## src/rtl/bcd_counter_fnd_ctrl.sv

```systemverilog
// ---------------------------------------------------------------------------
// bcd_counter_fnd_ctrl
//
// N-digit BCD up/down counter with a built-in tick prescaler and a
// multiplexed common-anode 7-segment (FND) scan driver.
//
// Optional build macro: LEADING_ZERO_BLANK_EN
//   defined   -> leading zero digits (never digit 0) are driven blank (8'hFF)
//   undefined -> every digit is always displayed, leading zeros included
//
// Parameters:
//   DIGITS   number of BCD digits / FND commons (1..8)
//   CLK_HZ   input clock frequency
//   COUNT_HZ count tick rate  (TICK_DIV = CLK_HZ/COUNT_HZ, >= 2)
//   SCAN_HZ  digit-advance rate (SCAN_DIV = CLK_HZ/SCAN_HZ, >= 2)
//
// Ports:
//   clk        system clock, rising edge
//   rst        asynchronous active-low reset (0 = reset)
//   enable     1 = prescaler runs, counter advances on ticks
//   clear      synchronous clear of counter and tick prescaler
//   mode       0 = count up, 1 = count down (sampled on tick cycles only)
//   load       synchronous parallel load strobe
//   load_bcd   load value, digit k at [4k+3:4k]; digits >9 stored as 9
//   count_bcd  current count (registered)
//   wrap       one-cycle pulse when the count wraps
//   fnd_com    one-cold digit select (0 = digit on)
//   fnd_data   active-low segments {dp,g,f,e,d,c,b,a}; dp always off
// ---------------------------------------------------------------------------
module bcd_counter_fnd_ctrl #(
    parameter int DIGITS   = 4,
    parameter int CLK_HZ   = 100_000_000,
    parameter int COUNT_HZ = 10,
    parameter int SCAN_HZ  = 1000
) (
    input  logic                  clk,
    input  logic                  rst,
    input  logic                  enable,
    input  logic                  clear,
    input  logic                  mode,
    input  logic                  load,
    input  logic [4*DIGITS-1:0]   load_bcd,
    output logic [4*DIGITS-1:0]   count_bcd,
    output logic                  wrap,
    output logic [DIGITS-1:0]     fnd_com,
    output logic [7:0]            fnd_data
);

    localparam int TICK_DIV = CLK_HZ / COUNT_HZ;
    localparam int SCAN_DIV = CLK_HZ / SCAN_HZ;
    localparam int CW       = 4 * DIGITS;
    localparam int TICK_W   = (TICK_DIV > 2) ? $clog2(TICK_DIV) : 1;
    localparam int SCAN_W   = (SCAN_DIV > 2) ? $clog2(SCAN_DIV) : 1;
    localparam int IDX_W    = (DIGITS > 1) ? $clog2(DIGITS) : 1;

    localparam logic [TICK_W-1:0] TICK_LAST = TICK_W'(TICK_DIV - 1);
    localparam logic [SCAN_W-1:0] SCAN_LAST = SCAN_W'(SCAN_DIV - 1);
    localparam logic [IDX_W-1:0]  IDX_LAST  = IDX_W'(DIGITS - 1);

    // Elaboration-time parameter sanity
    if (DIGITS < 1 || DIGITS > 8) begin : g_bad_digits
        $error("bcd_counter_fnd_ctrl: DIGITS must be 1..8");
    end
    if (TICK_DIV < 2) begin : g_bad_tick
        $error("bcd_counter_fnd_ctrl: CLK_HZ/COUNT_HZ must be >= 2");
    end
    if (SCAN_DIV < 2) begin : g_bad_scan
        $error("bcd_counter_fnd_ctrl: CLK_HZ/SCAN_HZ must be >= 2");
    end

    // -----------------------------------------------------------------------
    // BCD helper functions
    // -----------------------------------------------------------------------

    // Ripple-carry BCD increment; all-nines rolls over to zero.
    function automatic logic [CW-1:0] bcd_inc(input logic [CW-1:0] v);
        logic [CW-1:0] r;
        logic          carry;
        r     = v;
        carry = 1'b1;
        for (int k = 0; k < DIGITS; k++) begin
            if (carry) begin
                if (v[4*k +: 4] == 4'd9) begin
                    r[4*k +: 4] = 4'd0;
                end else begin
                    r[4*k +: 4] = v[4*k +: 4] + 4'd1;
                    carry       = 1'b0;
                end
            end else begin
                r[4*k +: 4] = v[4*k +: 4];
            end
        end
        return r;
    endfunction

    // Ripple-borrow BCD decrement; zero rolls under to all nines.
    function automatic logic [CW-1:0] bcd_dec(input logic [CW-1:0] v);
        logic [CW-1:0] r;
        logic          borrow;
        r      = v;
        borrow = 1'b1;
        for (int k = 0; k < DIGITS; k++) begin
            if (borrow) begin
                if (v[4*k +: 4] == 4'd0) begin
                    r[4*k +: 4] = 4'd9;
                end else begin
                    r[4*k +: 4] = v[4*k +: 4] - 4'd1;
                    borrow      = 1'b0;
                end
            end else begin
                r[4*k +: 4] = v[4*k +: 4];
            end
        end
        return r;
    endfunction

    // True when every digit is 9 (increment will wrap).
    function automatic logic bcd_all_nines(input logic [CW-1:0] v);
        logic r;
        r = 1'b1;
        for (int k = 0; k < DIGITS; k++) begin
            r = r & (v[4*k +: 4] == 4'd9);
        end
        return r;
    endfunction

    // True when every digit is 0 (decrement will wrap).
    function automatic logic bcd_all_zero(input logic [CW-1:0] v);
        logic r;
        r = 1'b1;
        for (int k = 0; k < DIGITS; k++) begin
            r = r & (v[4*k +: 4] == 4'd0);
        end
        return r;
    endfunction

    // Clamp any non-BCD nibble to 9 so the count register stays legal.
    function automatic logic [CW-1:0] bcd_saturate(input logic [CW-1:0] v);
        logic [CW-1:0] r;
        for (int k = 0; k < DIGITS; k++) begin
            r[4*k +: 4] = (v[4*k +: 4] > 4'd9) ? 4'd9 : v[4*k +: 4];
        end
        return r;
    endfunction

    // Common-anode segment pattern {dp,g,f,e,d,c,b,a}, active low, dp off.
    function automatic logic [7:0] seg7(input logic [3:0] d);
        logic [7:0] r;
        case (d)
            4'd0:    r = 8'hC0;
            4'd1:    r = 8'hF9;
            4'd2:    r = 8'hA4;
            4'd3:    r = 8'hB0;
            4'd4:    r = 8'h99;
            4'd5:    r = 8'h92;
            4'd6:    r = 8'h82;
            4'd7:    r = 8'hF8;
            4'd8:    r = 8'h80;
            4'd9:    r = 8'h90;
            default: r = 8'hFF;
        endcase
        return r;
    endfunction

    // -----------------------------------------------------------------------
    // State
    // -----------------------------------------------------------------------
    logic [TICK_W-1:0] tick_cnt_r;
    logic              tick_s;
    logic [CW-1:0]     count_r;
    logic [CW-1:0]     count_next_s;
    logic              wrap_r;
    logic              wrap_next_s;
    logic [SCAN_W-1:0] scan_cnt_r;
    logic [IDX_W-1:0]  scan_idx_r;
    logic [3:0]        digit_s;
    logic              blank_s;
    logic [DIGITS-1:0] fnd_com_r;
    logic [7:0]        fnd_data_r;

    assign tick_s = enable & (tick_cnt_r == TICK_LAST);

    // Tick prescaler: runs only while enabled, holds while paused so the
    // period resumes where it left off; clear restarts it. A load does not
    // disturb the prescaler.
    always_ff @(posedge clk or negedge rst) begin
        if (!rst) begin
            tick_cnt_r <= {TICK_W{1'b0}};
        end else if (clear) begin
            tick_cnt_r <= {TICK_W{1'b0}};
        end else if (enable) begin
            if (tick_cnt_r == TICK_LAST) begin
                tick_cnt_r <= {TICK_W{1'b0}};
            end else begin
                tick_cnt_r <= tick_cnt_r + TICK_W'(1);
            end
        end else begin
            tick_cnt_r <= tick_cnt_r;
        end
    end

    // Counter next state, priority clear > load > tick.
    always_comb begin
        count_next_s = count_r;
        wrap_next_s  = 1'b0;
        if (clear) begin
            count_next_s = {CW{1'b0}};
        end else if (load) begin
            count_next_s = bcd_saturate(load_bcd);
        end else if (tick_s) begin
            if (mode) begin
                count_next_s = bcd_dec(count_r);
                wrap_next_s  = bcd_all_zero(count_r);
            end else begin
                count_next_s = bcd_inc(count_r);
                wrap_next_s  = bcd_all_nines(count_r);
            end
        end else begin
            count_next_s = count_r;
        end
    end

    // Count and wrap registers.
    always_ff @(posedge clk or negedge rst) begin
        if (!rst) begin
            count_r <= {CW{1'b0}};
            wrap_r  <= 1'b0;
        end else begin
            count_r <= count_next_s;
            wrap_r  <= wrap_next_s;
        end
    end

    // Free-running scan prescaler and digit index; ignores enable and clear
    // so the display keeps refreshing while the counter is paused.
    always_ff @(posedge clk or negedge rst) begin
        if (!rst) begin
            scan_cnt_r <= {SCAN_W{1'b0}};
            scan_idx_r <= {IDX_W{1'b0}};
        end else if (scan_cnt_r == SCAN_LAST) begin
            scan_cnt_r <= {SCAN_W{1'b0}};
            scan_idx_r <= (scan_idx_r == IDX_LAST) ? {IDX_W{1'b0}}
                                                   : scan_idx_r + IDX_W'(1);
        end else begin
            scan_cnt_r <= scan_cnt_r + SCAN_W'(1);
            scan_idx_r <= scan_idx_r;
        end
    end

    // Select the digit currently being scanned.
    always_comb begin
        digit_s = 4'd0;
        for (int k = 0; k < DIGITS; k++) begin
            digit_s = (IDX_W'(k) == scan_idx_r) ? count_r[4*k +: 4] : digit_s;
        end
    end

`ifdef LEADING_ZERO_BLANK_EN
    // A digit is blank when it and every higher digit are zero; digit 0 is
    // never blanked so a zero count still shows a single "0".
    always_comb begin
        logic higher_zero;
        higher_zero = 1'b1;
        blank_s     = 1'b0;
        for (int k = DIGITS - 1; k >= 0; k--) begin
            higher_zero = higher_zero & (count_r[4*k +: 4] == 4'd0);
            blank_s     = ((k != 0) && (IDX_W'(k) == scan_idx_r)) ? higher_zero
                                                                  : blank_s;
        end
    end
`else
    // Leading zeros are displayed.
    always_comb begin
        blank_s = 1'b0;
    end
`endif

    // Registered FND drive, one clock behind the scan index.
    always_ff @(posedge clk or negedge rst) begin
        if (!rst) begin
            fnd_com_r  <= {DIGITS{1'b1}};
            fnd_data_r <= 8'hFF;
        end else begin
            fnd_com_r  <= ~(DIGITS'(1) << scan_idx_r);
            fnd_data_r <= blank_s ? 8'hFF : seg7(digit_s);
        end
    end

    assign count_bcd = count_r;
    assign wrap      = wrap_r;
    assign fnd_com   = fnd_com_r;
    assign fnd_data  = fnd_data_r;

endmodule
```

## config.mk

```make
export PLATFORM = ihp-sg13g2
export DESIGN_NAME = bcd_counter_fnd_ctrl
export DESIGN_NICKNAME = d
export VERILOG_FILES = /design/src/rtl/bcd_counter_fnd_ctrl.sv
export SDC_FILE = /design/constraint.sdc
export NUM_CORES = 1
export LEC_CHECK = 0
export BUFFER_PORTS_ARGS = -buffer_cell sg13g2_buf_2
export CORE_ASPECT_RATIO = 0.5
export CORE_MARGIN = 24
export CORE_UTILIZATION = 35
export DETAILED_ROUTE_END_ITERATION = 10
export HOLD_SLACK_MARGIN = 0.02
export PLACE_DENSITY_LB_ADDON = 0.2
export SLEW_MARGIN = 20
export SYNTH_ARGS = -nofsm -noshare
export SYNTH_HDL_FRONTEND = slang
export SYNTH_SLANG_ARGS = --single-unit
```

## constraint.sdc

```tcl
create_clock -name clk -period 1.5 [get_ports clk]
set_input_delay 0.15 -clock clk [delete_from_list [all_inputs] [get_ports clk]]
set_output_delay 0.15 -clock clk [all_outputs]
set_load 0.03 [all_outputs]
```

==> impl_metrics.env, run 1 <==
export IMPL_status="finished with violations"
export IMPL_violations="fanout limit"
export IMPL_p_leak_nw=823
export IMPL_numPortBuffers=49
export IMPL_fin_crit_sh_pct=90.0
export IMPL_yosysWarnings=1
export IMPL_hold_buffers=0
export IMPL_ys_top_cells_by_count="dfrbpq_1 (71), nor2_1 (53), o21ai_1 (37), nand2_1 (33), nand3_1 (29)"
export IMPL_path_clk_slew_ns=0.03
export IMPL_cap_violations=0
export IMPL_clock_fmax_mhz=741
export IMPL_routedWlPerCell_microns=25.2
export IMPL_routed_wl_microns=15600
export IMPL_grt_pass1_vias=3834
export IMPL_fin_crit_ns=1.35
export IMPL_gp_congestion=0.476
export IMPL_critPathCaptureType="flip-flop"
export IMPL_worst_pin_slew_ns=0.323
export IMPL_initialDrtViolationCount=247
export IMPL_fin_hold_ws_ns=0.0344
export IMPL_root_buffer="buf_8"
export IMPL_peakVddDrop_mv=8.77
export IMPL_syn_inst=516
export IMPL_core_sq_mm=0.0218
export IMPL_drv_fanout=1
export IMPL_powerDensity_mw_per_mm2=577
export IMPL_fill_cells=1349
export IMPL_synth_top_cell_area_share_pct=43.4
export IMPL_dp_hpwl_microns=12200
export IMPL_sw_frac_of_total_pct=18.4
export IMPL_cp_num_buf_inv=2
export IMPL_timing_slew_headroom_pct=87.1
export IMPL_setup_viol_count_final=0
export IMPL_start_util_pct=36.7
export IMPL_placementRows=27
export IMPL_stdcell_count=621
export IMPL_setup_tns_final_ns=0
export IMPL_crit_type="flip-flop to flip-flop"
export IMPL_p_sw_w=0.000997
export IMPL_via_per_inst=6.10
export IMPL_avgSynthCellArea_sq_um=15.5
export IMPL_maxSlewViolCount=0
export IMPL_cp_start_kind="flip-flop"
export IMPL_hold_violations=0
export IMPL_antenna_found_initial=0
export IMPL_synth_most_common_cell="dfrbpq_1"
export IMPL_grt_max_degree=17
export IMPL_grt_overflow=0
export IMPL_cts_made_buffers=17
export IMPL_grt_usage_pct=5.26
export IMPL_remaining_drc_errors=0
export IMPL_synth_seq_cells=71
export IMPL_die_y_microns=155
export IMPL_cts_tree="done"
export IMPL_pwr_share_clk_pct=41.9
export IMPL_pwr_share_comb_pct=9.0
export IMPL_drtAntennaViolNets=0
export IMPL_ys_top_cells_by_area="dfrbpq_1 (43%), nor2_1 (4.8%), o21ai_1 (4.2%)"
export IMPL_netlist_area_sq_mm=0.00801
export IMPL_final_layout_size_suffix_gt1_share_pct=13.0
export IMPL_n_antenna_cell=0
export IMPL_insertion_delay_ns=0.29
export IMPL_crit_chain="nand4_1, buf_2, or3_1, nor3_2, buf_2, a21oi_2, mux2_1"
export IMPL_place_inst=589
export IMPL_synth_top_area_cell="dfrbpq_1"
export IMPL_die_w_microns=262
export IMPL_ioPinCount=51
export IMPL_syn_nets=538
export IMPL_yosysSeqAreaShare_pct=43.4
export IMPL_nNetsFinal=636
export IMPL_crit_path_max_fanout=8
export IMPL_die_area_sq_mm=0.0406
export IMPL_clock_skew_ns=0.00424
export IMPL_synth_cell_types=34
export IMPL_dr_total_vias=3789
export IMPL_required_ns=1.67
export IMPL_h_tree_depth=4
export IMPL_crit_top_cell="buf_2"
export IMPL_firstDrtPassIters=4
export IMPL_critPathTopFamily="simple AND/OR/NAND/NOR gates"
export IMPL_grt_pass1_wl_microns=24800
export IMPL_internal_power_w=0.00443
export IMPL_syn2layout_area_growth_pct=17.4
export IMPL_hold_class="primary input to flip-flop"
export IMPL_ys_flop_type="dfrbpq_1"
export IMPL_cp_arrival_ns=1.52
export IMPL_ctsLongestPathBuffers=2
export IMPL_slowest_delay_ns=0.22
export IMPL_rsz0062_at_grt="false"
export IMPL_taps=0
export IMPL_p_seq_share_pct=49.2
export IMPL_crit_slowest_cell="or3_1"
export IMPL_cts_sinks=71
worst register-to-register path, stage delays in order, from the launching register on:
cell and delay, ns:
dfrbpq_2 0.20, nand4_1 0.17, buf_2 0.14, or3_1 0.22
nor3_2 0.08, buf_2 0.16, a21oi_2 0.11, mux2_1 0.15
final cells by class:
cell class / instances / area [sq um] / share of cell area (%)
clock buffers: 17 / 749 / 7.97
clock inverters: 9 / 49.0 / 0.521
inverters: 25 / 136 / 1.45
multi-input cells: 382 / 4040 / 42.9
flip-flops and latches: 71 / 3480 / 37.0
tie cells: 1 / 7.26 / 0.0771
repair buffers: 116 / 947 / 10.1
flip-flops by register name (all words and copies together), names as in the netlist:
name,count
count_bcd,16
fnd_com,4
fnd_data,7
scan_cnt_r,17
scan_idx_r,2
tick_cnt_r,24
wrap,1
per-stage QoR:
stage          total power, W  area [sq um]  util [%]  setup slack (ns)
2_1_floorplan         0.00300          8010         -             0.182
3_3_place_gp          0.00318          8560      39.3             0.101
3_5_place_dp          0.00318          8560      39.3            0.0788
4_1_cts               0.00547          9360      42.9            0.0545
5_1_grt               0.00561          9410      43.2            0.0119
6_report              0.00543          9410      43.2             0.150
final timing paths:
kind                                              end  slack (ns)                 startpoint  cells after the start
max reg2reg                 count_bcd[14]$_DFFE_PN0P_        0.15  tick_cnt_r[3]$_DFFE_PN0P_                      7
min                          count_bcd[3]$_DFFE_PN0P_        0.03                load_bcd[3]                      3
min reg2reg                   scan_cnt_r[3]$_DFF_PN0_        0.28    scan_cnt_r[3]$_DFF_PN0_                      1
max                         count_bcd[14]$_DFFE_PN0P_        0.15  tick_cnt_r[3]$_DFFE_PN0P_                      7
min in group asynchronous    count_bcd[8]$_DFFE_PN0P_        0.16                        rst                      2
max in group asynchronous  tick_cnt_r[12]$_DFFE_PN0P_        0.99                        rst                      3
routing by layer:
| layer | track usage (%) | vias up | wire [microns] |
|---|---|---|---|
| Metal5 | 0 | - | 0 |
| Metal4 | 0 | 0 | 419 |
| Metal3 | 8.25 | 82 | 6760 |
| Metal2 | 13.4 | 1653 | 8450 |
| Metal1 | - | 2054 | - |
power groups by stage:
stage	Clock (W)	Sequential (W)	Combinational [W]
2_1_floorplan	0	0.00269	0.000310
3_3_place_gp	0	0.00269	0.000487
3_5_place_dp	0	0.00269	0.000488
4_1_cts	0.00231	0.00267	0.000491
5_1_grt	0.00240	0.00267	0.000541
6_report	0.00227	0.00267	0.000488
cell usage in the layout (no fill, tap or decap), types with 10 or more instances in the layout:
master    instances
nand4_1          16
nor2b_1          17
buf_1            58
nand2_1          33
buf_16           16
a21oi_1          16
inv_1            34
nand3_1          29
nand2b_1         24
nor3_1           11
or2_1            13
xnor2_1          21
a21o_1           10
a221oi_1         16
buf_2            58
nor2_1           53
o21ai_1          37
xor2_1           20
and2_1           14
dfrbpq_1         70
what timing repair did:
item | CTS | global route
setup buffers | 0 | 6
gates resized for setup | 0 | 2
endpoints found under the setup margin | 0 | 9
cells by family after synthesis:
family	synth area share [%]
and+or+nand+nor	27.3
other	0.0906
buffers and inverters	6.07
AOI/OAI and AO/OA	11.8
xor gates and xnor gates	7.43
muxes	3.94
DFF	43.4
No activity file was read; power rests on OpenSTA's default activity.
==> run 2: changes to the inputs <==
--- a/config.mk
+++ b/config.mk
@@ -6,12 +6,15 @@
 export NUM_CORES = 1
 export LEC_CHECK = 0
 export BUFFER_PORTS_ARGS = -buffer_cell sg13g2_buf_2
+export CELL_PAD_IN_SITES_DETAIL_PLACEMENT = 0
+export CELL_PAD_IN_SITES_GLOBAL_PLACEMENT = 2
 export CORE_ASPECT_RATIO = 0.5
 export CORE_MARGIN = 24
-export CORE_UTILIZATION = 35
+export CORE_UTILIZATION = 39
 export DETAILED_ROUTE_END_ITERATION = 10
 export HOLD_SLACK_MARGIN = 0.02
 export PLACE_DENSITY_LB_ADDON = 0.2
+export RECOVER_POWER = 25
 export SLEW_MARGIN = 20
 export SYNTH_ARGS = -nofsm -noshare
 export SYNTH_HDL_FRONTEND = slang
==> impl_metrics.env, run 2 (same netlist as run 1, synthesis figures left out) <==
export IMPL_core_sq_mm=0.0199
export IMPL_placementRows=26
export IMPL_r2r_start="tick_cnt_r[3]$_DFFE_PN0P_"
export IMPL_top_register="tick_cnt_r"
export IMPL_taps=0
export IMPL_remaining_drc_errors=0
export IMPL_syn2layout_area_growth_pct=17.1
export IMPL_crit_path_max_fanout=4
export IMPL_required_ns=1.67
export IMPL_die_area_sq_mm=0.0374
export IMPL_largest_register_ffs=24
export IMPL_hold_class="primary input to flip-flop"
export IMPL_final_layout_size_suffix_gt1_share_pct=12.8
export IMPL_hold_buffers=0
export IMPL_cp_start_kind="flip-flop"
export IMPL_worst_pin_slew_ns=0.358
export IMPL_setup_tns_final_ns=0
export IMPL_ioPinCount=51
export IMPL_start_util_pct=40.2
export IMPL_hold_path_startpoint="load_bcd[3]"
export IMPL_initialDrtViolationCount=221
export IMPL_sw_frac_of_total_pct=18.6
export IMPL_min_to="count_bcd[3]$_DFFE_PN0P_"
export IMPL_insertion_delay_ns=0.30
export IMPL_cts_tree="done"
export IMPL_reg2reg_to="tick_cnt_r[20]$_DFFE_PN0P_"
export IMPL_grt_max_degree=17
export IMPL_critPathCaptureType="flip-flop"
export IMPL_utilization_pct=47.1
export IMPL_p_seq_share_pct=49.0
export IMPL_h_tree_depth=4
export IMPL_rsz0062_at_grt="false"
export IMPL_gp_congestion=0.472
export IMPL_p_leak_nw=706
export IMPL_whs_path_depth=3
export IMPL_maxSlewViolCount=0
export IMPL_routed_wl_microns=16500
export IMPL_fin_crit_sh_pct=93.7
export IMPL_grt_usage_pct=6.09
export IMPL_setup_viol_count_final=0
export IMPL_via_per_inst=6.20
export IMPL_crit_type="flip-flop to flip-flop"
export IMPL_clock_fmax_mhz=711
export IMPL_dp_hpwl_microns=12800
export IMPL_fin_crit_ns=1.41
export IMPL_ff2ff_path_depth=8
export IMPL_stdcell_count=617
export IMPL_peakVddDrop_mv=15.8
export IMPL_routedWlPerCell_microns=26.8
export IMPL_cts_sinks=71
export IMPL_grt_pass1_wl_microns=26400
export IMPL_place_inst=587
export IMPL_pwr_share_clk_pct=42.0
export IMPL_status="finished with violations"
export IMPL_p_sw_w=0.00101
export IMPL_cap_violations=0
export IMPL_final_cell_mix="dfrbpq_1 (71), buf_2 (56), buf_1 (55), nor2_1 (53), o21ai_1 (37)"
export IMPL_final_area_sq_mm=0.00938
export IMPL_p_total_w=0.00544
export IMPL_violations="fanout limit"
export IMPL_hold_violations=0
export IMPL_nNetsFinal=632
export IMPL_clock_skew_ns=0.00980
export IMPL_drv_fanout=1
export IMPL_numPortBuffers=49
export IMPL_dr_total_vias=3826
export IMPL_ctsLongestPathBuffers=2
export IMPL_grt_overflow=0
export IMPL_antenna_found_initial=0
export IMPL_internal_power_w=0.00443
export IMPL_placed_area_sq_mm=0.00855
export IMPL_powerDensity_mw_per_mm2=580
export IMPL_root_buffer="buf_8"
export IMPL_grt_pass1_vias=3997
export IMPL_final_common_cell="dfrbpq_1"
export IMPL_timing_slew_headroom_pct=85.7
export IMPL_drtAntennaViolNets=0
export IMPL_pwr_share_comb_pct=9.0
export IMPL_firstDrtPassIters=4
export IMPL_n_antenna_cell=0
export IMPL_cts_made_buffers=17
export IMPL_die_w_microns=251
export IMPL_die_y_microns=149
export IMPL_path_clk_slew_ns=0.03
export IMPL_cp_arrival_ns=1.58
export IMPL_timing_reg2reg_setup_slack_ns=0.09
[run 2: cell count changes in the layout (fill, tap and decap cells not counted), sizes merged]
cell	delta
buf	-4
[run 2: worst max path at each step]
stage	startpoint	to	slack, ns	cells after the start
after floorplan	count_bcd[1]$_DFFE_PN0P_	count_bcd[9]$_DFFE_PN0P_	0.18	6
after global placement	tick_cnt_r[1]$_DFFE_PN0P_	count_bcd[10]$_DFFE_PN0P_	0.12	6
after detailed placement	tick_cnt_r[1]$_DFFE_PN0P_	count_bcd[9]$_DFFE_PN0P_	0.06	6
after CTS	tick_cnt_r[1]$_DFFE_PN0P_	count_bcd[9]$_DFFE_PN0P_	0.04	6
after global routing	tick_cnt_r[3]$_DFFE_PN0P_	tick_cnt_r[20]$_DFFE_PN0P_	0.004	8
final	tick_cnt_r[3]$_DFFE_PN0P_	tick_cnt_r[20]$_DFFE_PN0P_	0.09	8
[run 2: power groups by stage]
stage | Clock, W | Combinational, W | Sequential [W]
3_3_place_gp | 0 | 0.000490 | 0.00269
5_1_grt | 0.00242 | 0.000548 | 0.00267
4_1_cts | 0.00233 | 0.000495 | 0.00266
3_5_place_dp | 0 | 0.000494 | 0.00269
2_1_floorplan | 0 | 0.000310 | 0.00269
6_report | 0.00229 | 0.000491 | 0.00266
[run 2: area by class of cell]
class / count / area (sq um)
Inverter: 25 / 136
Timing Repair Buffer: 112 / 922
Fill cell: 1198 / 10500
Sequential cell: 71 / 3480
Multi-Input combinational cell: 382 / 4040
Tie cell: 1 / 7.26
Clock inverter: 9 / 49.0
Clock buffer: 17 / 749
[run 2: routing by layer]
layer	share of wire (%)	GRT usage, %	wire length [microns]
Metal5	0	0	0
Metal4	1.4	0	224
Metal3	44	10.0	7220
Metal2	55	14.9	9090
[run 2: repair_timing]
item	CTS	global route
endpoints found under the setup margin	0	16
endpoints found under the hold margin	0	0
resized for setup	0	1
setup buffers	0	4
[run 2: metrics by stage]
| step | setup slack, ns | hold slack, ns |
|---|---|---|
| global route | 0.00412 | 0.0297 |
| global placement | 0.119 | 0.275 |
| finish | 0.0941 | 0.0418 |
| detailed placement | 0.0624 | 0.281 |
| CTS | 0.0431 | 0.0252 |
| floorplan | 0.182 | 0.246 |
[run 2: worst max-delay path: stages (launching register included)]
cell and delay, ns:
dfrbpq_1 0.21, nand4_1 0.14, buf_2 0.12, buf_1 0.10, nor3_1 0.20, buf_1 0.15
nand3_1 0.11, a221oi_1 0.16, a21o_1 0.10
==> run 3: changes to the inputs <==
--- a/config.mk
+++ b/config.mk
@@ -8,7 +8,6 @@
 export BUFFER_PORTS_ARGS = -buffer_cell sg13g2_buf_2
 export CELL_PAD_IN_SITES_DETAIL_PLACEMENT = 0
 export CELL_PAD_IN_SITES_GLOBAL_PLACEMENT = 2
-export CORE_ASPECT_RATIO = 0.5
 export CORE_MARGIN = 24
 export CORE_UTILIZATION = 39
 export DETAILED_ROUTE_END_ITERATION = 10
==> impl_metrics.env, run 3 (same netlist as run 1, synthesis figures left out) <==
export IMPL_status="finished with violations"
export IMPL_violations="fanout limit"
export IMPL_crit_chain="nand4_1, nor3_2, nand3_1, buf_2, o21ai_1, buf_2, mux2_1"
export IMPL_maxSlewViolCount=0
export IMPL_gp_congestion=0.497
export IMPL_largest_register_ffs=24
export IMPL_hold_violations=0
export IMPL_setup_tns_final_ns=0
export IMPL_hold_path_startpoint="load_bcd[1]"
export IMPL_clock_fmax_mhz=726
export IMPL_required_ns=1.67
export IMPL_initialDrtViolationCount=180
export IMPL_fin_crit_ns=1.38
export IMPL_grt_max_degree=17
export IMPL_use_metal3_pct=10.3
export IMPL_cts_tree="done"
export IMPL_crit_type="flip-flop to flip-flop"
export IMPL_p_leak_nw=713
export IMPL_grt_overflow=0
export IMPL_antenna_found_initial=0
export IMPL_pwr_share_comb_pct=8.9
export IMPL_dr_total_vias=3758
export IMPL_ctsLongestPathBuffers=2
export IMPL_taps=0
export IMPL_crit_path_max_fanout=7
export IMPL_hold_class="primary input to flip-flop"
export IMPL_grtUsagemetal2_pct=14.4
export IMPL_powerDensity_mw_per_mm2=581
export IMPL_fill_cells=1207
export IMPL_cp_num_buf_inv=2
export IMPL_cp_start_kind="flip-flop"
export IMPL_drv_fanout=1
export IMPL_critPathLaunch="tick_cnt_r[1]$_DFFE_PN0P_"
export IMPL_peakVddDrop_mv=6.03
export IMPL_grt_usage_pct=6.08
export IMPL_p_seq_share_pct=48.9
export IMPL_clock_skew_ns=0.00554
export IMPL_internal_power_w=0.00442
export IMPL_grt_pass1_wl_microns=25900
export IMPL_placementRows=37
export IMPL_via_per_inst=6.12
export IMPL_routed_wl_microns=16200
export IMPL_final_common_cell="dfrbpq_1"
export IMPL_pwr_share_clk_pct=42.1
export IMPL_timing_slew_headroom_pct=87.0
export IMPL_core_sq_mm=0.0200
export IMPL_final_cell_mix="dfrbpq_1 (71), buf_1 (58), nor2_1 (53), buf_2 (50), o21ai_1 (37)"
export IMPL_die_area_sq_mm=0.0366
export IMPL_critPathTopFamily="simple AND/OR/NAND/NOR gates"
export IMPL_final_layout_size_suffix_gt1_share_pct=12.2
export IMPL_crit_slowest_cell="nand4_1"
export IMPL_path_clk_slew_ns=0.03
export IMPL_multiInputGateArea_sq_mm=0.00406
export IMPL_n_antenna_cell=0
export IMPL_grt_use_metal4_pct=0.0734
export IMPL_worst_pin_slew_ns=0.326
export IMPL_remaining_drc_errors=0
export IMPL_drtAntennaViolNets=0
export IMPL_dp_hpwl_microns=12500
export IMPL_busiest_layer="Metal2"
export IMPL_numPortBuffers=49
export IMPL_firstDrtPassIters=4
export IMPL_cts_sinks=71
export IMPL_slowest_delay_ns=0.24
export IMPL_die_y_microns=191
export IMPL_nNetsFinal=629
export IMPL_fin_hold_ws_ns=0.0515
export IMPL_root_buffer="buf_8"
export IMPL_die_w_microns=191
export IMPL_sw_frac_of_total_pct=18.8
export IMPL_cap_violations=0
export IMPL_crit_top_cell="buf_2"
export IMPL_setup_viol_count_final=0
export IMPL_top_register="tick_cnt_r"
export IMPL_grt_pass1_vias=4047
export IMPL_cp_arrival_ns=1.55
export IMPL_p_sw_w=0.00102
export IMPL_rsz0062_at_grt="false"
export IMPL_h_tree_depth=4
export IMPL_syn2layout_area_growth_pct=16.9
export IMPL_start_util_pct=40.0
export IMPL_ioPinCount=51
export IMPL_cts_made_buffers=17
export IMPL_fin_crit_sh_pct=91.9
export IMPL_ff_latch_area_sq_mm=0.00348
export IMPL_insertion_delay_ns=0.29
export IMPL_r2r_start="tick_cnt_r[1]$_DFFE_PN0P_"
export IMPL_critPathCaptureType="flip-flop"
export IMPL_routedWlPerCell_microns=26.4
run 3: cell types whose count changed in the layout (fill, tap and decap cells not counted), sizes merged:
| cell | delta |
|---|---|
| buf | -3 |
run 3: path summary, 6_finish.rpt:
kind                                              end  slack [ns]  cells after the start
max                         count_bcd[11]$_DFFE_PN0P_        0.12                      7
min                          count_bcd[1]$_DFFE_PN0P_        0.05                      3
max reg2reg                 count_bcd[11]$_DFFE_PN0P_        0.12                      7
min reg2reg                   scan_cnt_r[3]$_DFF_PN0_        0.28                      1
max in group asynchronous    count_bcd[9]$_DFFE_PN0P_        0.78                      3
min in group asynchronous  tick_cnt_r[17]$_DFFE_PN0P_        0.16                      1
run 3: stage by stage:
step / utilization, % / total power (W) / instances / area (sq um) / setup slack (ns)
floorplan: - / 0.00300 / 516 / 8010 / 0.182
global placement: 42.7 / 0.00317 / 587 / 8550 / 0.0855
detailed placement: 42.7 / 0.00318 / 587 / 8550 / 0.0354
CTS: 46.7 / 0.00548 / 613 / 9350 / 0.0666
global route: 46.8 / 0.00561 / 614 / 9370 / 0.0123
finish: 46.8 / 0.00544 / 614 / 9370 / 0.122
run 3: what timing repair did:
action                                  CTS  global route
endpoints found under the setup margin    0            11
gates resized for setup                   0             2
setup buffers                             0             1
hold buffers                              0             0
run 3: layer usage:
| layer | wire length, microns | share of wire (%) |
|---|---|---|
| Metal3 | 7440 | 46 |
| Metal4 | 160 | 0.99 |
| Metal5 | 0 | 0 |
| Metal2 | 8610 | 53 |
run 3: power groups by stage:
stage,Sequential (W),Combinational [W],Clock [W]
6_report,0.00266,0.000487,0.00229
5_1_grt,0.00267,0.000544,0.00240
4_1_cts,0.00266,0.000496,0.00233
3_5_place_dp,0.00268,0.000493,0
3_3_place_gp,0.00268,0.000488,0
2_1_floorplan,0.00269,0.000310,0
run 3: final cells by class:
type	instances	area share (%)
multi-input cells	382	43.3
flip-flops and latches	71	37.1
repair buffers	109	9.49
clock buffers	17	8.00
inverters	25	1.45
clock inverters	9	0.523
tie cells	1	0.0775
run 3: worst reg2reg max path: stages (launching register included):
cell	delay, ns
dfrbpq_1	0.23
nand4_1	0.24
nor3_2	0.13
nand3_1	0.11
buf_2	0.14
o21ai_1	0.13
buf_2	0.13
mux2_1	0.16
